<file path="config.mk">
export PLATFORM = asap7
export DESIGN_NAME = multicycle_maindec_flat
export DESIGN_NICKNAME = d
export VERILOG_FILES = /design/src/rtl/multicycle_maindec_if.sv /design/src/rtl/multicycle_maindec.sv /design/src/flat_wrapper.sv
export SDC_FILE = /design/constraint.sdc
export NUM_CORES = 1
export LEC_CHECK = 0
export ABC_AREA = 1
export BUFFER_PORTS_ARGS = -buffer_cell BUFx2_ASAP7_75t_R
export CAP_MARGIN = 20
export CORE_MARGIN = 3
export CORE_UTILIZATION = 40
export CORNER = BC
export DETAILED_ROUTE_END_ITERATION = 10
export PLACE_DENSITY = 0.62
export SYNTH_ARGS = -nofsm -noshare
export SYNTH_HDL_FRONTEND = slang
export SYNTH_SLANG_ARGS = --single-unit
</file>
<file path="constraint.sdc">
# times in ps, capacitances in fF
create_clock -name clk -period 240 [get_ports clk]
set_input_delay 24 -clock clk [delete_from_list [all_inputs] [get_ports clk]]
set_output_delay 24 -clock clk [all_outputs]
set_load 3 [all_outputs]
</file>
<file path="src/rtl/multicycle_maindec_if.sv">
// Control and handshake bundle between the multi-cycle main decoder and the datapath.
interface multicycle_maindec_if #(
  parameter int OP_W  = 11,
  parameter int RET_W = 16
);
  logic [OP_W-1:0]  Op;
  logic             mem_ready;

  logic             PCWrite;
  logic             IRWrite;
  logic             Reg2Loc;
  logic             ALUSrc;
  logic             MemtoReg;
  logic             RegWrite;
  logic             MemRead;
  logic             MemWrite;
  logic             Branch;
  logic             BranchInv;
  logic             UncondBranch;
  logic [1:0]       ALUOp;

  logic             instr_done;
  logic             illegal_op;
  logic             bus_err;
  logic [RET_W-1:0] retired;

  // Decoder side: consumes opcode and memory handshake, drives the control set.
  modport master (
    input  Op, mem_ready,
    output PCWrite, IRWrite, Reg2Loc, ALUSrc, MemtoReg, RegWrite, MemRead, MemWrite,
           Branch, BranchInv, UncondBranch, ALUOp, instr_done, illegal_op, bus_err, retired
  );

  // Datapath side: supplies opcode and memory handshake, receives the control set.
  modport slave (
    output Op, mem_ready,
    input  PCWrite, IRWrite, Reg2Loc, ALUSrc, MemtoReg, RegWrite, MemRead, MemWrite,
           Branch, BranchInv, UncondBranch, ALUOp, instr_done, illegal_op, bus_err, retired
  );
endinterface

</file>
<file path="src/rtl/multicycle_maindec.sv">
// Multi-cycle LEGv8 main control FSM with memory-wait timeout, trap flags and retire counter.
//
//   state   | meaning
//   --------+--------------------------------------------------------------
//   RST     | post-reset idle, all outputs low
//   FETCH   | instruction read; IR/PC load when memory is ready
//   DECODE  | classify Op and latch the instruction class
//   EX_R    | R-type ALU operation
//   WB_R    | R-type register write-back, instruction completes
//   EX_MEM  | address generation for LDUR/STUR
//   MEM_LD  | data read, waits for memory
//   MEM_ST  | data write, waits for memory, instruction completes
//   WB_LD   | load write-back, instruction completes
//   EX_BR   | branch evaluation (CBZ/CBNZ/B), instruction completes
//   TRAP    | illegal opcode or memory timeout, held until reset
module multicycle_maindec #(
  parameter int OP_W    = 11,
  parameter bit EXT_OPS = 1'b1,
  parameter int TMO_W   = 4,
  parameter int RET_W   = 16
) (
  input logic                  clk,
  input logic                  reset_n,
  multicycle_maindec_if.master bus
);

  typedef enum logic [3:0] {
    S_RST, S_FETCH, S_DECODE, S_EX_R, S_WB_R, S_EX_MEM,
    S_MEM_LD, S_MEM_ST, S_WB_LD, S_EX_BR, S_TRAP
  } state_e;

  typedef enum logic [2:0] {
    C_NONE, C_LDUR, C_STUR, C_RTYPE, C_CBZ, C_CBNZ, C_B
  } cls_e;

  // The timer traps when it would reach all-ones, i.e. on the cycle it holds all-ones minus one.
  localparam logic [TMO_W-1:0] TMO_LAST = TMO_W'((2 ** TMO_W) - 2);

  state_e           state_q, state_d;
  cls_e             cls_q, cls_d;
  cls_e             op_cls;
  logic [TMO_W-1:0] timer_q, timer_d;
  logic             illegal_q, illegal_d;
  logic             bus_err_q, bus_err_d;
  logic [RET_W-1:0] retired_q, retired_d;
  logic             wait_st;
  logic             tmo_hit;
  logic             done;

  // Opcode classification; only consumed while in DECODE.
  always_comb begin
    op_cls = C_NONE;
    casez (bus.Op)
      11'b11111000010: op_cls = C_LDUR;
      11'b11111000000: op_cls = C_STUR;
      11'b10110100???: op_cls = C_CBZ;
      11'b10001011000,
      11'b11001011000,
      11'b10001010000,
      11'b10101010000: op_cls = C_RTYPE;
      11'b10110101???: if (EXT_OPS) op_cls = C_CBNZ;
      11'b000101?????: if (EXT_OPS) op_cls = C_B;
      default:         op_cls = C_NONE;
    endcase
  end

  // Memory-wait timer: runs only while a memory-facing state sees mem_ready low.
  always_comb begin
    wait_st = (state_q == S_FETCH) || (state_q == S_MEM_LD) || (state_q == S_MEM_ST);
    tmo_hit = wait_st && !bus.mem_ready && (timer_q == TMO_LAST);
    timer_d = (wait_st && !bus.mem_ready) ? timer_q + 1'b1 : '0;
  end

  // Retired-instruction counter advances on each completion pulse and wraps naturally.
  always_comb begin
    retired_d = retired_q + {{(RET_W-1){1'b0}}, done};
  end

  // State, latched class, timer, sticky flags and retire count.
  always_ff @(posedge clk or negedge reset_n) begin
    if (!reset_n) begin
      state_q   <= S_RST;
      cls_q     <= C_NONE;
      timer_q   <= '0;
      illegal_q <= 1'b0;
      bus_err_q <= 1'b0;
      retired_q <= '0;
    end else begin
      state_q   <= state_d;
      cls_q     <= cls_d;
      timer_q   <= timer_d;
      illegal_q <= illegal_d;
      bus_err_q <= bus_err_d;
      retired_q <= retired_d;
    end
  end

  // Next-state selection; a ready memory beats a timeout on the same cycle.
  always_comb begin
    state_d   = state_q;
    cls_d     = cls_q;
    illegal_d = illegal_q;
    bus_err_d = bus_err_q;
    unique case (state_q)
      S_RST:    state_d = S_FETCH;
      S_FETCH: begin
        if (bus.mem_ready) begin
          state_d = S_DECODE;
        end else if (tmo_hit) begin
          state_d   = S_TRAP;
          bus_err_d = 1'b1;
        end
      end
      S_DECODE: begin
        cls_d = op_cls;
        unique case (op_cls)
          C_LDUR, C_STUR:    state_d = S_EX_MEM;
          C_RTYPE:           state_d = S_EX_R;
          C_CBZ, C_CBNZ, C_B: state_d = S_EX_BR;
          default: begin
            state_d   = S_TRAP;
            illegal_d = 1'b1;
          end
        endcase
      end
      S_EX_R:   state_d = S_WB_R;
      S_WB_R:   state_d = S_FETCH;
      S_EX_MEM: state_d = (cls_q == C_LDUR) ? S_MEM_LD : S_MEM_ST;
      S_MEM_LD: begin
        if (bus.mem_ready) begin
          state_d = S_WB_LD;
        end else if (tmo_hit) begin
          state_d   = S_TRAP;
          bus_err_d = 1'b1;
        end
      end
      S_WB_LD:  state_d = S_FETCH;
      S_MEM_ST: begin
        if (bus.mem_ready) begin
          state_d = S_FETCH;
        end else if (tmo_hit) begin
          state_d   = S_TRAP;
          bus_err_d = 1'b1;
        end
      end
      S_EX_BR:  state_d = S_FETCH;
      S_TRAP:   state_d = S_TRAP;
      default:  state_d = S_TRAP;
    endcase
  end

  // Control outputs from state and latched class; FETCH/MEM_ST completions qualify on mem_ready.
  always_comb begin
    bus.PCWrite      = 1'b0;
    bus.IRWrite      = 1'b0;
    bus.Reg2Loc      = 1'b0;
    bus.ALUSrc       = 1'b0;
    bus.MemtoReg     = 1'b0;
    bus.RegWrite     = 1'b0;
    bus.MemRead      = 1'b0;
    bus.MemWrite     = 1'b0;
    bus.Branch       = 1'b0;
    bus.BranchInv    = 1'b0;
    bus.UncondBranch = 1'b0;
    bus.ALUOp        = 2'b00;
    done             = 1'b0;
    unique case (state_q)
      S_FETCH: begin
        bus.MemRead = 1'b1;
        bus.IRWrite = bus.mem_ready;
        bus.PCWrite = bus.mem_ready;
      end
      S_DECODE: begin
        // Class is not latched yet, so register-port select follows the live opcode.
        bus.Reg2Loc = (op_cls == C_STUR) || (op_cls == C_CBZ) || (op_cls == C_CBNZ);
      end
      S_EX_R: begin
        bus.ALUOp = 2'b10;
      end
      S_WB_R: begin
        bus.RegWrite = 1'b1;
        done         = 1'b1;
      end
      S_EX_MEM: begin
        bus.ALUSrc = 1'b1;
      end
      S_MEM_LD: begin
        bus.MemRead = 1'b1;
      end
      S_WB_LD: begin
        bus.RegWrite = 1'b1;
        bus.MemtoReg = 1'b1;
        done         = 1'b1;
      end
      S_MEM_ST: begin
        bus.MemWrite = 1'b1;
        bus.Reg2Loc  = 1'b1;
        done         = bus.mem_ready;
      end
      S_EX_BR: begin
        // PC load is requested here; the datapath qualifies it with the branch condition.
        bus.ALUOp        = 2'b01;
        bus.Branch       = 1'b1;
        bus.PCWrite      = 1'b1;
        bus.BranchInv    = (cls_q == C_CBNZ);
        bus.UncondBranch = (cls_q == C_B);
        done             = 1'b1;
      end
      default: ;
    endcase
  end

  assign bus.instr_done = done;
  assign bus.illegal_op = illegal_q;
  assign bus.bus_err    = bus_err_q;
  assign bus.retired    = retired_q;

endmodule

</file>
<file path="src/flat_wrapper.sv">
// flat-port wrapper written by rule: the top's interface ports become plain ports
module multicycle_maindec_flat 
#(
  parameter int OP_W    = 11,
  parameter bit EXT_OPS = 1'b1,
  parameter int TMO_W   = 4,
  parameter int RET_W   = 16
)
  (clk, reset_n, bus_Op, bus_mem_ready, bus_PCWrite, bus_IRWrite, bus_Reg2Loc, bus_ALUSrc, bus_MemtoReg, bus_RegWrite, bus_MemRead, bus_MemWrite, bus_Branch, bus_BranchInv, bus_UncondBranch, bus_ALUOp, bus_instr_done, bus_illegal_op, bus_bus_err, bus_retired);
  multicycle_maindec_if #(.OP_W(OP_W), .RET_W(RET_W)) bus_i ();
  input logic clk;
  input logic reset_n;
  input wire logic [$bits(bus_i.Op)-1:0] bus_Op;
  input wire logic [$bits(bus_i.mem_ready)-1:0] bus_mem_ready;
  output wire logic [$bits(bus_i.PCWrite)-1:0] bus_PCWrite;
  output wire logic [$bits(bus_i.IRWrite)-1:0] bus_IRWrite;
  output wire logic [$bits(bus_i.Reg2Loc)-1:0] bus_Reg2Loc;
  output wire logic [$bits(bus_i.ALUSrc)-1:0] bus_ALUSrc;
  output wire logic [$bits(bus_i.MemtoReg)-1:0] bus_MemtoReg;
  output wire logic [$bits(bus_i.RegWrite)-1:0] bus_RegWrite;
  output wire logic [$bits(bus_i.MemRead)-1:0] bus_MemRead;
  output wire logic [$bits(bus_i.MemWrite)-1:0] bus_MemWrite;
  output wire logic [$bits(bus_i.Branch)-1:0] bus_Branch;
  output wire logic [$bits(bus_i.BranchInv)-1:0] bus_BranchInv;
  output wire logic [$bits(bus_i.UncondBranch)-1:0] bus_UncondBranch;
  output wire logic [$bits(bus_i.ALUOp)-1:0] bus_ALUOp;
  output wire logic [$bits(bus_i.instr_done)-1:0] bus_instr_done;
  output wire logic [$bits(bus_i.illegal_op)-1:0] bus_illegal_op;
  output wire logic [$bits(bus_i.bus_err)-1:0] bus_bus_err;
  output wire logic [$bits(bus_i.retired)-1:0] bus_retired;
  assign bus_i.Op = bus_Op;
  assign bus_i.mem_ready = bus_mem_ready;
  assign bus_PCWrite = bus_i.PCWrite;
  assign bus_IRWrite = bus_i.IRWrite;
  assign bus_Reg2Loc = bus_i.Reg2Loc;
  assign bus_ALUSrc = bus_i.ALUSrc;
  assign bus_MemtoReg = bus_i.MemtoReg;
  assign bus_RegWrite = bus_i.RegWrite;
  assign bus_MemRead = bus_i.MemRead;
  assign bus_MemWrite = bus_i.MemWrite;
  assign bus_Branch = bus_i.Branch;
  assign bus_BranchInv = bus_i.BranchInv;
  assign bus_UncondBranch = bus_i.UncondBranch;
  assign bus_ALUOp = bus_i.ALUOp;
  assign bus_instr_done = bus_i.instr_done;
  assign bus_illegal_op = bus_i.illegal_op;
  assign bus_bus_err = bus_i.bus_err;
  assign bus_retired = bus_i.retired;
  multicycle_maindec #(.OP_W(OP_W), .EXT_OPS(EXT_OPS), .TMO_W(TMO_W), .RET_W(RET_W)) u_core (.clk(clk), .reset_n(reset_n), .bus(bus_i));
endmodule
</file>
<file path="asap7_excerpts/config.mk">
# From asap7/config.mk (excerpt)
# A value set with ?= is a default, which the design's own settings replace.
export DONT_USE_CELLS          = *x1p*_ASAP7* *xp*_ASAP7*
export DONT_USE_CELLS          += SDF* ICG*
export IO_PLACER_H             ?= M4
export IO_PLACER_V             ?= M5
export PLACE_DENSITY ?= 0.60
export MIN_ROUTING_LAYER       ?= M2
export MIN_CLK_ROUTING_LAYER   ?= M4
export MAX_ROUTING_LAYER       ?= M7
</file>
<file path="asap7_excerpts/tech.lef">
# From asap7/lef/asap7_tech_1x_201209.lef (excerpt)
LAYER M1
  TYPE ROUTING ;
  DIRECTION VERTICAL ;
  PITCH 0.036 ;
  WIDTH 0.018 ;
END M1
LAYER M2
  TYPE ROUTING ;
  DIRECTION HORIZONTAL ;
  WIDTH 0.018 ;
  PITCH 0.045 0.036 ;
END M2
LAYER M3
  TYPE ROUTING ;
  DIRECTION VERTICAL ;
  PITCH 0.036 ;
  WIDTH 0.018 ;
END M3
LAYER M4
  TYPE ROUTING ;
  DIRECTION HORIZONTAL ;
  PITCH 0.048 ;
  WIDTH 0.024 ;
END M4
LAYER M5
  TYPE ROUTING ;
  DIRECTION VERTICAL ;
  PITCH 0.048 ;
  WIDTH 0.024 ;
END M5
LAYER M6
  TYPE ROUTING ;
  DIRECTION HORIZONTAL ;
  PITCH 0.064 ;
  WIDTH 0.032 ;
END M6
LAYER M7
  TYPE ROUTING ;
  DIRECTION VERTICAL ;
  PITCH 0.064 ;
  WIDTH 0.032 ;
  TYPE ROUTING ;
  DIRECTION VERTICAL ;
END M7
# From asap7/lef/asap7sc7p5t_28_R_1x_220121a.lef (excerpt)
SITE asap7sc7p5t
  CLASS CORE ;
  SIZE 0.054 BY 0.270 ;
END asap7sc7p5t
</file>
<file path="asap7_excerpts/setRC.tcl">
# From asap7/setRC.tcl (excerpt)
# Resistance in kohm and capacitance in fF, per um of wire. Final timing uses extracted values instead.
set_layer_rc -layer M2 -resistance 4.62311E-02 -capacitance 1.84542E-01
set_layer_rc -layer M3 -resistance 3.63251E-02 -capacitance 1.53955E-01
set_layer_rc -layer M4 -resistance 2.03083E-02 -capacitance 1.89434E-01
set_layer_rc -layer M5 -resistance 1.93005E-02 -capacitance 1.71593E-01
set_layer_rc -layer M6 -resistance 1.18619E-02 -capacitance 1.76146E-01
set_layer_rc -layer M7 -resistance 1.25311E-02 -capacitance 1.47030E-01
set_wire_rc -signal -resistance 3.23151E-02 -capacitance 1.73323E-01
set_wire_rc -clock -resistance 5.13971E-02 -capacitance 1.44549E-01
</file>
<file path="asap7_excerpts/cells.lib">
/* Parts of the Liberty data used for synthesis and timing (excerpt, values as in the source). It
   holds, for a selection of cell families, the type with the most instances after synthesis of the
   first run. It also covers part of the worst setup path after synthesis of the first run. Some of
   that path's arcs have their delay table, in full. All files have the units and conditions of the
   first. Other cells, attributes and tables are omitted. */
/* asap7/lib/NLDM/asap7sc7p5t_INVBUF_RVT_FF_nldm_220122.lib.gz */
library (asap7sc7p5t_INVBUF_RVT_FF_nldm_211120) {
  delay_model : table_lookup;
  capacitive_load_unit (1,ff);
  leakage_power_unit : "1pW";
  time_unit : "1ps";
  voltage_unit : "1V";
  input_threshold_pct_fall : 50;
  input_threshold_pct_rise : 50;
  nom_temperature : 0;
  nom_voltage : 0.77;
  output_threshold_pct_fall : 50;
  output_threshold_pct_rise : 50;
  slew_lower_threshold_pct_fall : 10;
  slew_lower_threshold_pct_rise : 10;
  slew_upper_threshold_pct_fall : 90;
  slew_upper_threshold_pct_rise : 90;
  operating_conditions (PVT_0P77V_0C) {
    process : 1;
    temperature : 0;
    voltage : 0.77;
  }
  cell (INVx1_ASAP7_75t_R) {
    area : 0.04374;
    leakage_power () {
      value : 32.6162;
    }
    pin (Y) {
      direction : output;
      function : "!A";
    }
    pin (A) {
      direction : input;
      capacitance : 0.683716;
      rise_capacitance : 0.683678;
      fall_capacitance : 0.683716;
    }
  }
}
/* asap7/lib/NLDM/asap7sc7p5t_SIMPLE_RVT_FF_nldm_211120.lib.gz */
library (asap7sc7p5t_SIMPLE_RVT_FF_nldm_250407) {
  lu_table_template (delay_template_7x7) {
    variable_1 : input_net_transition;
    variable_2 : total_output_net_capacitance;
  }
  cell (AND2x2_ASAP7_75t_R) {
    area : 0.08748;
    cell_leakage_power : 91.3895;
    leakage_power () {
      value : 91.3895;
    }
    pin (Y) {
      direction : output;
      function : "(A * B)";
    }
    pin (A) {
      direction : input;
      capacitance : 0.565527;
      rise_capacitance : 0.565527;
      fall_capacitance : 0.554236;
    }
    pin (B) {
      direction : input;
      capacitance : 0.577011;
      rise_capacitance : 0.576139;
      fall_capacitance : 0.577011;
    }
  }
  cell (NAND2x1_ASAP7_75t_R) {
    area : 0.08748;
    cell_leakage_power : 73.0228;
    leakage_power () {
      value : 73.0228;
    }
    pin (Y) {
      direction : output;
      function : "(!A) + (!B)";
      timing () {
        related_pin : "B";
        timing_sense : negative_unate;
        timing_type : combinational;
        cell_rise (delay_template_7x7) {
          index_1 ("5, 10, 20, 40, 80, 160, 320");
          index_2 ("0.72, 1.44, 2.88, 5.76, 11.52, 23.04, 46.08");
          values ( \
            "6.22961, 8.31209, 12.2772, 19.9626, 35.14, 65.3641, 125.764", \
            "7.80387, 9.91639, 13.8902, 21.6295, 36.8554, 67.1283, 127.512", \
            "10.0462, 12.84, 17.2648, 25.0184, 40.2995, 70.6058, 131.058", \
            "13.3297, 16.99, 22.7989, 31.8865, 47.2529, 77.6117, 138.115", \
            "18.2496, 23.0692, 30.6842, 42.7136, 61.0688, 91.7357, 152.261", \
            "25.8527, 32.0535, 42.1948, 58.0262, 82.2779, 119.461, 180.477", \
            "38.1517, 46.3585, 59.5284, 80.5217, 112.785, 161.697, 236.168" \
          );
        }
      }
    }
    pin (A) {
      direction : input;
      capacitance : 1.07898;
      rise_capacitance : 1.07898;
      fall_capacitance : 1.04531;
    }
    pin (B) {
      direction : input;
      capacitance : 1.08055;
      rise_capacitance : 1.07894;
      fall_capacitance : 1.08055;
    }
  }
  cell (NOR2x1_ASAP7_75t_R) {
    area : 0.08748;
    cell_leakage_power : 45.8729;
    leakage_power () {
      value : 45.8729;
    }
    pin (Y) {
      direction : output;
      function : "(!A * !B)";
      timing () {
        related_pin : "B";
        timing_sense : negative_unate;
        timing_type : combinational;
        cell_fall (delay_template_7x7) {
          index_1 ("5, 10, 20, 40, 80, 160, 320");
          index_2 ("0.72, 1.44, 2.88, 5.76, 11.52, 23.04, 46.08");
          values ( \
            "5.76459, 7.58798, 11.061, 17.8188, 31.1867, 57.8425, 111.108", \
            "7.09374, 9.07232, 12.5792, 19.3799, 32.7821, 59.4597, 112.744", \
            "8.81029, 11.4265, 15.6103, 22.5113, 35.9617, 62.696, 115.993", \
            "11.1162, 14.5169, 20.0074, 28.5541, 42.3803, 69.1332, 122.453", \
            "14.1667, 18.6409, 25.8586, 37.1815, 54.4579, 82.1005, 135.469", \
            "18.2503, 24.149, 33.5791, 48.4299, 71.3225, 106.142, 161.47", \
            "23.5388, 31.4111, 43.8414, 63.4648, 93.5587, 139.744, 209.659" \
          );
        }
      }
    }
    pin (A) {
      direction : input;
      capacitance : 1.08944;
      rise_capacitance : 1.05275;
      fall_capacitance : 1.08944;
    }
    pin (B) {
      direction : input;
      capacitance : 1.10419;
      rise_capacitance : 1.10419;
      fall_capacitance : 1.10223;
    }
  }
  cell (XOR2x2_ASAP7_75t_R) {
    area : 0.16038;
    pin (Y) {
      direction : output;
      function : "(A * !B) + (!A * B)";
      timing () {
        related_pin : "A";
        timing_sense : non_unate;
        timing_type : combinational;
        cell_rise (delay_template_7x7) {
          index_1 ("5, 10, 20, 40, 80, 160, 320");
          index_2 ("1.44, 2.88, 5.76, 11.52, 23.04, 46.08, 92.16");
          values ( \
            "23.4709, 26.0977, 30.5693, 38.6187, 54.0005, 84.4399, 145.205", \
            "24.9618, 27.5928, 32.0635, 40.1134, 55.4939, 85.9426, 146.701", \
            "27.5547, 30.1879, 34.6614, 42.7134, 58.1006, 88.5449, 149.304", \
            "31.3886, 34.001, 38.463, 46.5056, 61.9142, 92.3565, 153.093", \
            "37.0121, 39.6316, 44.0942, 52.1406, 67.5065, 97.9539, 158.701", \
            "45.4209, 48.0438, 52.5235, 60.5976, 75.9754, 106.402, 167.142", \
            "58.165, 60.816, 65.3113, 73.4073, 88.825, 119.302, 180.009" \
          );
        }
      }
    }
    pin (A) {
      direction : input;
      capacitance : 0.995826;
      rise_capacitance : 0.918719;
      fall_capacitance : 0.995826;
    }
    pin (B) {
      direction : input;
      capacitance : 1.08174;
      rise_capacitance : 1.08174;
      fall_capacitance : 1.0752;
    }
  }
}
/* asap7/lib/NLDM/asap7sc7p5t_SEQ_RVT_FF_nldm_220123.lib */
library (asap7sc7p5t_SEQ_RVT_FF_nldm_220123) {
  cell (DFFASRHQNx1_ASAP7_75t_R) {
    area : 0.37908;
    leakage_power () {
      value : 190.671;
    }
    pin (QN) {
      direction : output;
      function : "IQN";
    }
    pin (CLK) {
      direction : input;
      capacitance : 0.503152;
      rise_capacitance : 0.503152;
      fall_capacitance : 0.502958;
    }
    pin (D) {
      direction : input;
      capacitance : 0.623429;
      rise_capacitance : 0.623429;
      fall_capacitance : 0.620511;
    }
    pin (RESETN) {
      direction : input;
      capacitance : 0.802909;
      rise_capacitance : 0.802909;
      fall_capacitance : 0.800303;
    }
    pin (SETN) {
      direction : input;
      capacitance : 1.16446;
      rise_capacitance : 1.16211;
      fall_capacitance : 1.16446;
    }
    ff (IQN,IQNN) {
      clear : "!SETN";
      clocked_on : "CLK";
      next_state : "!D";
      preset : "!RESETN";
    }
  }
}
</file>
; ---- Use of the excerpt's cells after synthesis of the first run
[synth_cells_by_type]
columns = cell, n, area_um2
row1 = INVx1, 42, 1.837
row2 = DFFASRHQNx1, 29, 10.993
row3 = NAND2x1, 26, 2.274
row4 = AND2x2, 13, 1.137
row5 = NOR2x1, 13, 1.137
row6 = XOR2x2, 10, 1.604
row7 = types not in the excerpt (25), 87, 10.162
row8 = total, 220, 29.145

; ---- Slew, load and delay along the worst setup path after synthesis of the first run
; Ideal clock, no wire load.
[synth_launch]
path_type = register to register
launch_clk_at_ps = 0.0
[synth_path_arcs]
columns = cell, pins, edge_in_out, in_slew_ps, load_cap_fF, arc_delay_ps
row1 = DFFASRHQNx1, CLK -> QN, rise -> fall, 0.0, 8.53, 62.3
row2 = INVx5, A -> Y, fall -> rise, 53.1, 4.40, 13.5
row3 = NOR2x1, B -> Y, rise -> fall, 16.4, 4.07, 17.4
row4 = NAND2x1, B -> Y, fall -> rise, 24.7, 1.08, 12.3
row5 = NAND2x1, A -> Y, rise -> fall, 13.8, 1.08, 7.8
row6 = OAI21x1, A2 -> Y, fall -> rise, 9.8, 2.23, 12.7
row7 = NOR2x2, B -> Y, rise -> fall, 20.6, 5.23, 15.1
row8 = NAND2x1, B -> Y, fall -> rise, 19.0, 2.02, 14.3
row9 = NOR2x1, B -> Y, rise -> fall, 22.1, 1.00, 10.1
row10 = XOR2x2, A -> Y, fall -> rise, 13.8, 0.62, 24.5
[synth_path_end]
arrival_ps = 189.9
required_ps = 225.3
slack_ps = 35.4

==> results.md, run 1 <==
Placement:
- The placement-stage worst setup slack is 27.75 ps.
- The placed wire-length estimate is between 500 and 600 um.
- The number of buffers inserted by port buffering is 45.
- At the end of routability-driven placement, the weighted congestion stood at ~0.53.

Route:
- Summed over all layers, the routed wires come to 613 um.
- Before antenna repair, the detailed router went through 2 iterations.
- The residual antenna-violating net count after detailed routing is 0.
- After detailed routing, the average wire length per cell comes to 1.679 um.
- The number of DRC markers in iteration 0 is 31.
- In the routed layout, each cell is associated on average with a via count of 5.444.
- The routed length on M4 is 100 um.
- Detailed routing placed a total of 250 um of wire on M3.
- In this run the top signal layer used is M5.
- For this run, design rule violations remaining after detail routing come to 0.
- The final route contains around 2000 vias.
- The length of routed wiring on M2 is between 200 and 250 um.

Clocking:
- The sink count of the clock tree is 29.
- The number of H-tree levels is 2.
- The clock insertion delay at the later pin of the skew report is around 36 ps.
- TritonCTS built the clock tree.
- Clock tree synthesis inserted a total of 5 buffers.
- The clock slew seen by the registers of the worst setup and hold paths is 19 ps.
- The post-cts repair resize count is 0.
- The buffer type at the clock tree root is BUFx2_ASAP7_75t_R.
- The clock passes through at most 2 buffers.

Finish:
- The share of layout cells above drive strength 1 is between 30 and 40%.
- The area growth from synthesis to layout is 24.61%.
- The number of antenna cells inserted is 0.
- The post-layout net count is 319.

Run:
- The max-capacitance violation count is 0.

Global routing:
- The global-route congestion overflow total is 0.
- The via count of the first global-routing pass is 1914.
- The wire length of the first global-routing pass is 979 um.
- The pin count of the biggest net entering global routing is 30.
- The overall track demand over capacity in global routing is 3.635%.

Yosys:
- In this run the mean area of a mapped cell was about 0.13 um^2.
- Of the synthesized area, sequential elements account for between 30 and 40%.
- For this run, the leading register cell type out of synthesis is DFFASRHQNx1_ASAP7_75t_R.
- The largest area contributor in the netlist is DFFASRHQNx1_ASAP7_75t_R.
- The count of mapped cells out of synthesis is 220.
- In the synthesized netlist the async set-or-reset flop fraction comes to 100.0%.
- The register bit count reported by yosys is 29.
- The count of distinct cell types in the synthesized netlist is 31.
- After synthesis, the largest area contributor takes up 37.72% of total cell area.
- The netlist area before placement is between 20 and 30 um^2.
- For this run, the number of Yosys warnings is 1.
- In the post-synthesis netlist, the biggest area contributors are DFFASRHQNx1_ASAP7_75t_R, NAND2x1_ASAP7_75t_R, INVx1_ASAP7_75t_R.

Timing:
- The final hold violation count is 0.
- The transition time at the pin with the least slew margin is 98.38 ps.
- The final count of pins violating max slew is 0.
- The worst path needs 221.4 ps of the cycle, external delays included.
- Setup repair after global routing left no endpoint under its margin.
- The post-route setup TNS is 0 ps.
- Across all setup checks in the final design, the least slack found is between 15 and 20 ps.
- Static timing analysis puts the maximum clock frequency at 4.517 GHz.
- The relative max-transition margin is 69.26%.
- After layout, the worst path uses 92.24% of the clock period.
- Clock skew on the completed layout was measured at 2.525 ps.
- The final setup violation count is 0.

Critical path:
- The class of the most critical setup path is reg -> out.
- The slowest stage of the critical path belongs to the cell DFFASRHQNx1_ASAP7_75t_R.
- At the worst endpoint, the arrival time is slightly below 200 ps.
- Along the worst path, the maximum fanout reaches 5.
- The data required time at the worst endpoint is around 220 ps.
- STA classifies the critical path startpoint as a flop.
- The critical path goes through BUFx3 > NOR2x1 > BUFx3 > AND3x1 > AND3x1 > BUFx2.
- In this design, the stage delay of the slowest critical-path cell is 54 ps.
- In this run the register-to-register setup slack is ~28 ps.
- The number of cells on the worst reg-to-reg path is 8.
- The worst setup path is captured at a primary output.

Floorplan:
- Once the floorplan was initialized, standard cells occupied between 40% and 50% of the core.
- The number of placement rows is 30.
- During I/O placement, the number of pins put on the boundary was between 40 and 50.
- The die covers 211.3 um^2.
- The core region is 68.67 um^2.
- The die is 14.54 um wide.
- The vertical die dimension is 14.54 um.

Min path:
- The worst hold path belongs to the class in -> reg.
- The worst hold path stage count is 3.

Power and ir drop:
- Dividing total power by cell area gives a power density of 23190 nW/um^2.
- The largest voltage drop on the vdd net is 6587 uV.
- For this design the static power due to leakage is 20.39 nW.

Status:
- The flow ran to the end, and the final reports show no timing, DRC or antenna violations.
[logic make-up (layout without fill, tap and decap cells)]
| kind of cell | count (synthesis) | after routing | synth area share [%] |
|---|---|---|---|
| AND/OR/NAND/NOR | 92 | 92 | 32.82 |
| other | 1 | 29 | 0.1501 |
| AO/OA/AOI/OAI | 31 | 31 | 11.71 |
| buffers and inverters | 53 | 110 | 9.755 |
| XOR/XNOR | 14 | 14 | 7.854 |
| flip-flops | 29 | 29 | 37.72 |
[worst max-delay path, delay by kind of cell (launching register included)]
kind | cells | cell delay, ps
simple gates | 3 | 50
buf+inv | 3 | 56
flops | 1 | 54
[cell type report]
cell class / instances / area, um^2
fill: 400 / 32.35
multi-input combinational: 137 / 15.27
timing repair buffer: 55 / 4.141
tap: 60 / 1.750
inverter: 48 / 2.289
sequential: 29 / 10.99
clock buffer: 7 / 0.6124
tie: 29 / 1.268
[where the power goes]
part           internal (mW)  leakage (nW)  switching, mW
logic                  0.206          16.7          0.274
clock network         0.0519         0.413         0.0597
registers              0.210          3.27         0.0400
total                  0.468          20.4          0.374
[cells in the final DEF (no fill, tap or decap), types with 8 or more instances in the layout]
master	synthesis	routed
AND3x1_ASAP7_75t_R	13	13
BUFx2_ASAP7_75t_R	2	52
AND2x2_ASAP7_75t_R	13	13
DFFASRHQNx1_ASAP7_75t_R	29	29
BUFx3_ASAP7_75t_R	0	9
XOR2x2_ASAP7_75t_R	10	10
NOR2x1_ASAP7_75t_R	13	13
TIEHIx1_ASAP7_75t_R	1	29
OAI21x1_ASAP7_75t_R	9	9
AO21x1_ASAP7_75t_R	8	8
NAND2x1_ASAP7_75t_R	26	26
INVx1_ASAP7_75t_R	42	42
[sequential cells by signal, summed over array words and instances (netlist names)]
name	flops
u_core.timer_q	4
u_core.state_q	4
u_core.bus.illegal_op	1
u_core.cls_q	3
u_core.bus.bus_err	1
u_core.bus.retired	16
[metal layers]
layer	vias up	GRT usage (%)
M1	807	-
M2	1062	7.791
M3	96	6.026
M4	22	3.088
M5	0	1.077
M6	0	0
M7	-	0
[synth_stat cells, drive strengths merged (2+ instances only)]
master	number
NOR2	20
NAND2	30
INV	48
OA21	6
DFFASRHQN	29
AOI211	2
AO21	8
AND2	13
AOI21	6
BUF	5
NAND3	6
AND4	3
XOR2	13
OR4	4
AND3	13
OAI21	9
[per-stage QoR]
stage                     hold slack (ps)  power [mW]  util (%)  instances  instance area, um^2
final                               9.093      0.8421     52.89        365                36.32
after global routing                7.281      0.8822     52.89        365                36.32
after CTS                          0.6982      0.8340     52.02        358                35.72
after detailed placement            37.54      0.7184     51.00        350                35.02
after global placement              37.08      0.7179     51.00        350                35.02
after floorplan                     7.097      0.6347         -        248                30.37
[repair_timing]
action	4_1_cts	5_1_grt
setup buffers	1	6
hold buffers	0	1
setup endpoints to repair	2	1
hold endpoints to repair	0	3
[worst paths after layout]
kind                                                   startpoint                           endpoint
worst max-delay path                  u_core.state_q[3]$_DFF_PN0_                      bus_BranchInv
worst min-delay path                                    bus_Op[1]        u_core.state_q[3]$_DFF_PN0_
worst max register to register        u_core.state_q[0]$_DFF_PN0_    u_core.bus.retired[7]$_DFF_PN0_
worst min register to register  u_core.bus.illegal_op$_DFFE_PN0P_  u_core.bus.illegal_op$_DFFE_PN0P_
max in group asynchronous                                 reset_n        u_core.cls_q[0]$_DFFE_PN0P_
min in group asynchronous                                 reset_n   u_core.bus.retired[12]$_DFF_PN0_
Power figures use the tool's default switching activity.
==> run 2: changes to the inputs <==
==> constraint.sdc (replaced) <==
# times in ps, capacitances in fF
create_clock -name clk -period 240 [get_ports clk]
set_input_delay 0 -clock clk [delete_from_list [all_inputs] [get_ports clk]]
set_output_delay 0 -clock clk [all_outputs]
set_load 3 [all_outputs]
==> run 2 against run 1 <==
Setup slack got worse by 3.4 ps; die area unchanged; sequential share of layout area increased by 0.21 points; combinational power decreased by 6.9%; sequential cell count unchanged; clock-buffer cell count unchanged; non-clock buffer count decreased by 2; clock skew increased by 0.064 ps; design area decreased by 0.68%; fmax decreased by 1.5%; critical path type unchanged; critical endpoint is now bus_Reg2Loc.
==> results.md, run 2 (same netlist as run 1, synthesis figures left out) <==
Route:
- The number of DRC markers in iteration 0 is 31 (unchanged).
- The count of TritonRoute iterations in the first routing pass is 2 (unchanged).
- The total routed wirelength was 608 um (-0.82%).
- The routed via count divided by cell count is 5.532 (+1.6%).
- The number of vias after detailed routing is 2008 (+1.1%).
- The residual antenna-violating net count after detailed routing is 0 (unchanged).
- The post-route DRC violation count is 0 (unchanged).
- The routed wire length per instance is 1.675 um (-0.27%).

Run:
- The max-capacitance violation count is 0 (unchanged).

Power and ir drop:
- The total power density per cell area was 22900 nW/um^2 (-1.3%).
- The total power draw was 0.8259 mW (-1.9%).
- The largest voltage drop on the vdd net was 6292 uV (-4.5%).
- The static power due to leakage is 19.89 nW (-2.5%).

Critical path:
- On the critical path the largest part of the delay comes from flip-flops.
- The launch point of the critical path is u_core.state_q[1]$_DFF_PN0_.
- Traced cell by cell, the critical path runs through BUFx3 > INVx3 > AND3x1 > AO21x1 > BUFx2.
- The setup path with the least slack is of type reg -> out.
- The data required time at the worst endpoint is 240 ps (+24 ps).
- The count of cell instances traversed by the critical path is 5 (-1).
- The combined buffer and inverter count along the critical path is 3 (unchanged).
- The setup slack of the most critical reg-to-reg path is 21 ps (-7 ps).
- The nature of the critical path endpoint is a primary output.
- The maximum single-stage delay on the critical path came to 68 ps (+14 ps).
- The data arrival at the endpoint of the critical path is 225 ps (+27 ps).
- In this run the critical register-to-register path is captured at u_core.state_q[3]$_DFF_PN0_.
- The largest individual stage delay along the critical path comes from the cell DFFASRHQNx1_ASAP7_75t_R.
- The number of cells traversed by the worst register-to-register path is 9 (+1).
- The start of the worst register-to-register path is u_core.state_q[1]$_DFF_PN0_.
- The maximum fanout along the worst path is 9 (+4).
- The end point of the critical path is bus_Reg2Loc.
- The startpoint type of the worst setup path is a flop.

Floorplan:
- The core area is 68.67 um^2 (unchanged).
- The number of top-level pins is 46 (unchanged).
- The initial core utilization is 42.44% (unchanged).
- The vertical die dimension is 14.54 um (unchanged).
- The width of the die is 14.54 um (unchanged).
- The area of the die is 211.3 um^2 (unchanged).
- The number of placement rows is 30 (unchanged).

Global routing:
- The via count of the first global-routing pass is 1917 (+0.16%).
- The overall track demand over capacity in global routing was 3.632% (about the same).
- The global-route congestion overflow total was 0 (unchanged).
- The pin count of the biggest net entering global routing came to 30 (unchanged).
- The wire length of the first global-routing pass is 979 um (unchanged).

Timing:
- The post-route worst hold slack was 2.465 ps (-6.628 ps).
- The top achievable clock speed is 4.449 GHz (-1.5%).
- The final worst-path cycle share is 93.66% (+1.4 points).
- The final hold violation count is 0 (unchanged).
- The final count of pins violating max slew is 0 (unchanged).
- The transition time at the pin with the least slew margin is 99.67 ps (+1.289 ps).
- The final setup violation count came to 0 (unchanged).
- Setup repair after global routing left no endpoint under its margin.
- The post-route setup TNS is 0 ps (unchanged).
- The final clock skew was 2.589 ps (+0.06394 ps).
- The post-route minimum period came to 224.8 ps (+3.389 ps).
- The relative max-transition margin is 68.85% (-0.40 points).

Clocking:
- The post-cts repair resize count came to 0 (unchanged).
- The number of buffers on the longest clock path is 2 (unchanged).
- The number of hold buffers added after cts is 6 (+6).
- The clock slew seen by the registers of the worst setup and hold paths is 19 ps (about the same).
- The clock insertion delay at the later pin of the skew report is 36 ps (about the same).
- The number of buffers created by CTS was 5 (unchanged).
- The number of H-tree levels is 2 (unchanged).
- Clock tree synthesis selected as its root buffer the cell BUFx2_ASAP7_75t_R.
- The buffer count from post-CTS setup fixing is 0 (-1).
- The sink count of the clock tree is 29 (unchanged).
- TritonCTS built the clock tree.

Finish:
- The flip-flop and latch area came to 10.99 um^2 (unchanged).
- The share of layout cells above drive strength 1 is 36.30% (-0.42 points).
- The post-layout net count came to 317 (-0.63%).
- The area used by multi-input combinational logic is 15.27 um^2 (unchanged).
- The relative area change from synthesis to final layout is 23.76%.
- Leaving out fill and tap cells, the most frequent cells in the layout are BUFx2_ASAP7_75t_R, INVx1_ASAP7_75t_R, DFFASRHQNx1_ASAP7_75t_R, TIEHIx1_ASAP7_75t_R, NAND2x1_ASAP7_75t_R.
- The library cell used most frequently in the layout, excluding fill and tap cells, is BUFx2_ASAP7_75t_R.
- The fill cell total of the finished layout is 409 (+2.3%).
- The number of antenna cells inserted came to 0 (unchanged).
- The number of flip-flops in the largest register is 16 (unchanged).

Placement:
- The number of buffers inserted by port buffering is 45 (unchanged).
- The global placer's final weighted congestion is 0.5308 (unchanged).
- The placed wire-length estimate is 516.8 um (unchanged).

Min path:
- The worst min-delay path class is in -> reg.

Status:
- The run finished with clean final reports.
==> run 2: cell types whose count changed in the layout (fill, tap and decap cells not counted) <==
cell	before	now
BUFx3_ASAP7_75t_R	9	2
BUFx2_ASAP7_75t_R	52	57
==> run 2: worst register-to-register path, delay by kind of cell, from the launching register on <==
| kind | cells | stage delay [ps] |
|---|---|---|
| buffers and inverters | 3 | 49 |
| and+or+nand+nor | 3 | 43 |
| DFF | 1 | 68 |
| AOI/OAI and AO/OA | 3 | 48 |
==> run 2: stage by stage <==
stage / utilization [%] / worst slack [ps] / instances / cell area [um^2]
after CTS: 52.53 / 15.08 / 363 / 36.07
after detailed placement: 51.00 / 27.75 / 350 / 35.02
after global routing: 52.53 / 5.688 / 363 / 36.07
final: 52.53 / 15.22 / 363 / 36.07
after floorplan: - / 35.41 / 248 / 30.37
after global placement: 51.00 / 30.22 / 350 / 35.02
==> run 2: routing by layer <==
layer  track usage, %  routed length, um  vias up
M7                  0                  0        -
M6                  0                  0        0
M5              1.077                 20        0
M4              3.088                101       22
M3              5.956                246       98
M2              7.857                240     1085
M1                  -                  -      803
==> run 2: worst min path at each step <==
stage              start                          endpoint  slack (ps)  cells past startpoint
6_report       bus_Op[5]       u_core.state_q[0]$_DFF_PN0_           2                      5
5_1_grt        bus_Op[5]       u_core.state_q[0]$_DFF_PN0_           2                      5
4_1_cts        bus_Op[5]       u_core.state_q[0]$_DFF_PN0_         0.8                      5
3_3_place_gp     reset_n  u_core.bus.retired[12]$_DFF_PN0_          19                      1
3_5_place_dp     reset_n  u_core.bus.retired[12]$_DFF_PN0_          19                      1
2_1_floorplan    reset_n    u_core.bus.bus_err$_DFFE_PN0P_         -17                      0
==> run 2: final cells by class <==
cell class | instances | share of cell area (%)
Clock buffer | 7 | 1.698
Tie cell | 29 | 3.517
Sequential cell | 29 | 30.48
Multi-Input combinational cell | 137 | 42.32
Timing Repair Buffer | 53 | 10.79
Inverter | 48 | 6.346
Tap cell | 60 | 4.850
==> run 2: power breakdown <==
group | switching [mW] | internal (mW)
logic | 0.255 | 0.193
clock network | 0.0599 | 0.0519
registers | 0.0562 | 0.210
total | 0.371 | 0.455
==> run 3: changes to the inputs <==
--- a/config.mk
+++ b/config.mk
@@ -9,10 +9,10 @@
 export BUFFER_PORTS_ARGS = -buffer_cell BUFx2_ASAP7_75t_R
 export CAP_MARGIN = 20
 export CORE_MARGIN = 3
-export CORE_UTILIZATION = 40
+export CORE_UTILIZATION = 56
 export CORNER = BC
 export DETAILED_ROUTE_END_ITERATION = 10
-export PLACE_DENSITY = 0.62
+export PLACE_DENSITY = 0.81
 export SYNTH_ARGS = -nofsm -noshare
 export SYNTH_HDL_FRONTEND = slang
 export SYNTH_SLANG_ARGS = --single-unit
==> run 3 against run 2 <==
Die area shrank 17%; routed wire length shrank 2.1%; power shrank 0.47%; utilization grew 21 points; fmax shrank 2.7%; combinational power shrank 1%; via count shrank 1.5%; design area shrank 0.81%; final cell count shrank 2.5%; first-iteration DRC count shrank 26%; clock power is essentially flat; critical path type unchanged.
==> results.md, run 3 (same netlist as run 1, synthesis figures left out) <==
Timing:
- Setup repair after global routing left no endpoint under its margin.
- The relative max-transition margin is 70.84% (+2.0 points).
- The transition time at the pin with the least slew margin came to 93.31 ps (-6.357 ps).
- The final worst-path cycle share is 96.25% (+2.6 points).
- The top achievable clock speed is 4.329 GHz (-2.7%).
- The final clock skew is 3.128 ps (+0.5390 ps).
- The final count of pins violating max slew is 0 (unchanged).
- The post-route setup TNS is 0 ps (unchanged).
- The post-route minimum period is 231.0 ps (+6.213 ps).
- The final setup violation count is 0 (unchanged).
- The final hold violation count is 0 (unchanged).

Placement:
- The post-detailed-placement cell area came to 34.64 um^2 (-1.1%).
- The placed wire-length estimate is 511.4 um (-1.0%).
- The number of buffers inserted by port buffering is 45 (unchanged).
- The global placer's final weighted congestion is 0.5442 (+2.5%).

Global routing:
- The pin count of the biggest net entering global routing came to 30 (unchanged).
- The overall track demand over capacity in global routing is 4.307% (+0.67 points).
- The wire length of the first global-routing pass is 976 um (-0.31%).
- The global-route congestion overflow total is 0 (unchanged).
- The via count of the first global-routing pass is 1987 (+3.7%).

Route:
- The post-route DRC violation count is 0 (unchanged).
- The residual antenna-violating net count after detailed routing is 0 (unchanged).
- The count of TritonRoute iterations in the first routing pass is 2 (unchanged).
- The total routed wirelength came to 595 um (-2.1%).
- The number of vias after detailed routing was 1977 (-1.5%).
- The number of DRC markers in iteration 0 is 23 (-26%).
- The routed via count divided by cell count is 5.585 (+0.96%).
- The routed wire length per instance is 1.681 um (+0.35%).

Floorplan:
- The initial core utilization is 60.12% (+18 points).
- The number of placement rows came to 25 (-17%).
- The core area is 48.48 um^2 (-29%).
- The vertical die dimension is 13.21 um (-9.1%).
- The area of the die is 174.6 um^2 (-17%).
- The width of the die is 13.21 um (-9.1%).
- The number of top-level pins was 46 (unchanged).

Finish:
- Leaving out fill and tap cells, the most frequent cell in the layout is BUFx2_ASAP7_75t_R.
- The top cell types in the final layout, fill and taps aside, are BUFx2_ASAP7_75t_R, INVx1_ASAP7_75t_R, DFFASRHQNx1_ASAP7_75t_R, TIEHIx1_ASAP7_75t_R, NAND2x1_ASAP7_75t_R.
- The post-layout net count is 317 (unchanged).
- The relative area change from synthesis to final layout is 22.76%.
- The post-route standard cell area excluding fillers was 35.78 um^2 (-0.81%).
- The fill cell total of the finished layout is 269 (-34%).
- The share of layout cells above drive strength 1 was 36.51% (+0.21 points).
- The number of flip-flops in the largest register came to 16 (unchanged).
- The number of antenna cells inserted is 0 (unchanged).

Clocking:
- The clock insertion delay at the later pin of the skew report is 38 ps (+2 ps).
- CTS placed an instance of BUFx2_ASAP7_75t_R at the clock tree root.
- The number of buffers on the longest clock path is 2 (unchanged).
- The number of buffers created by CTS is 5 (unchanged).
- The number of H-tree levels came to 2 (unchanged).
- The clock slew seen by the registers of the worst setup and hold paths was 24 ps (+5 ps).
- The sink count of the clock tree came to 29 (unchanged).
- TritonCTS built the clock tree.

Power and ir drop:
- The total power draw is 0.8220 mW (-0.47%).
- The static power due to leakage came to 19.86 nW (-0.16%).
- The largest voltage drop on the vdd net is 5304 uV (-16%).
- The total power density per cell area is 22970 nW/um^2 (+0.34%).

Run:
- The max-capacitance violation count is 0 (unchanged).

Status:
- The flow ran to the end, and the final reports show no timing, DRC or antenna violations.

Critical path:
- The worst setup path is launched from a flop.
- The startpoint identified for the worst register-to-register timing path is u_core.state_q[2]$_DFF_PN0_.
- The data arrival at the endpoint of the critical path is 231 ps (+6 ps).
- The maximum fanout along the worst path was 9 (unchanged).
- The launch point of the critical path is u_core.state_q[1]$_DFF_PN0_.
- The worst setup path is of the reg -> out kind.
- The data required time at the worst endpoint was 240 ps (about the same).
- STA classifies the critical path endpoint as a primary output.

Min path:
- The tightest min-delay check is of the in -> reg type.
- The worst hold path begins at bus_Op[7].
[run 3: where the power goes]
group	switching [mW]	total (mW)	internal [mW]
Sequential	0.0600	0.270	0.210
Combinational	0.251	0.442	0.191
Clock	0.0735	0.110	0.0365
[run 3: cell type report]
| type | count | area (um^2) | area share, % |
|---|---|---|---|
| multi-input cells | 137 | 15.27 | 42.67 |
| repair buffers | 53 | 3.878 | 10.84 |
| tie cells | 29 | 1.268 | 3.545 |
| flip-flops and latches | 29 | 10.99 | 30.73 |
| clock buffers | 5 | 0.3645 | 1.019 |
| inverters | 48 | 2.289 | 6.398 |
| well taps | 50 | 1.458 | 4.075 |
| clock inverters | 3 | 0.2624 | 0.7335 |
[run 3: per-layer routing]
| metal | wire [um] | share of wire, % | vias up | track usage [%] |
|---|---|---|---|---|
| M7 | 0 | 0 | - | 0 |
| M6 | 0 | 0 | 0 | 0 |
| M5 | 25 | 4.2 | 0 | 1.569 |
| M4 | 86 | 14 | 29 | 3.087 |
| M3 | 295 | 50 | 95 | 9.099 |
| M2 | 187 | 31 | 1050 | 7.204 |
| M1 | - | - | 803 | - |
[run 3: timing repair]
action,in CTS,in global routing
resized for setup,0,0
hold endpoints to repair,33,0
hold buffers,7,0
setup buffers,0,0
[run 3: metrics by stage]
stage	setup slack (ps)	std cells	util, %	hold slack [ps]
after global routing	2.168	354	73.80	1.516
final	9.012	354	73.80	2.054
after CTS	9.881	354	73.80	1.272
after detailed placement	21.14	339	71.46	16.92
after global placement	26.89	339	71.46	16.99
after floorplan	35.41	248	-	-16.90
[run 3: worst paths after layout]
| kind | depth (start not counted) | endpoint | slack [ps] |
|---|---|---|---|
| min | 5 | u_core.state_q[0]$_DFF_PN0_ | 2 |
| min in group asynchronous | 4 | u_core.timer_q[1]$_DFF_PN0_ | 7 |
| max | 5 | bus_Reg2Loc | 9 |
| min reg2reg | 1 | u_core.bus.illegal_op$_DFFE_PN0P_ | 38 |
| max reg2reg | 9 | u_core.bus.retired[7]$_DFF_PN0_ | 17 |
| max in group asynchronous | 4 | u_core.state_q[3]$_DFF_PN0_ | 209 |
[run 3: worst max-delay path: stages, from the launching register on]
cell and delay (ps):
DFFASRHQNx1_ASAP7_75t_R 74, BUFx3_ASAP7_75t_R 27, INVx3_ASAP7_75t_R 7, AND3x1_ASAP7_75t_R 43
AO21x1_ASAP7_75t_R 22, BUFx2_ASAP7_75t_R 17
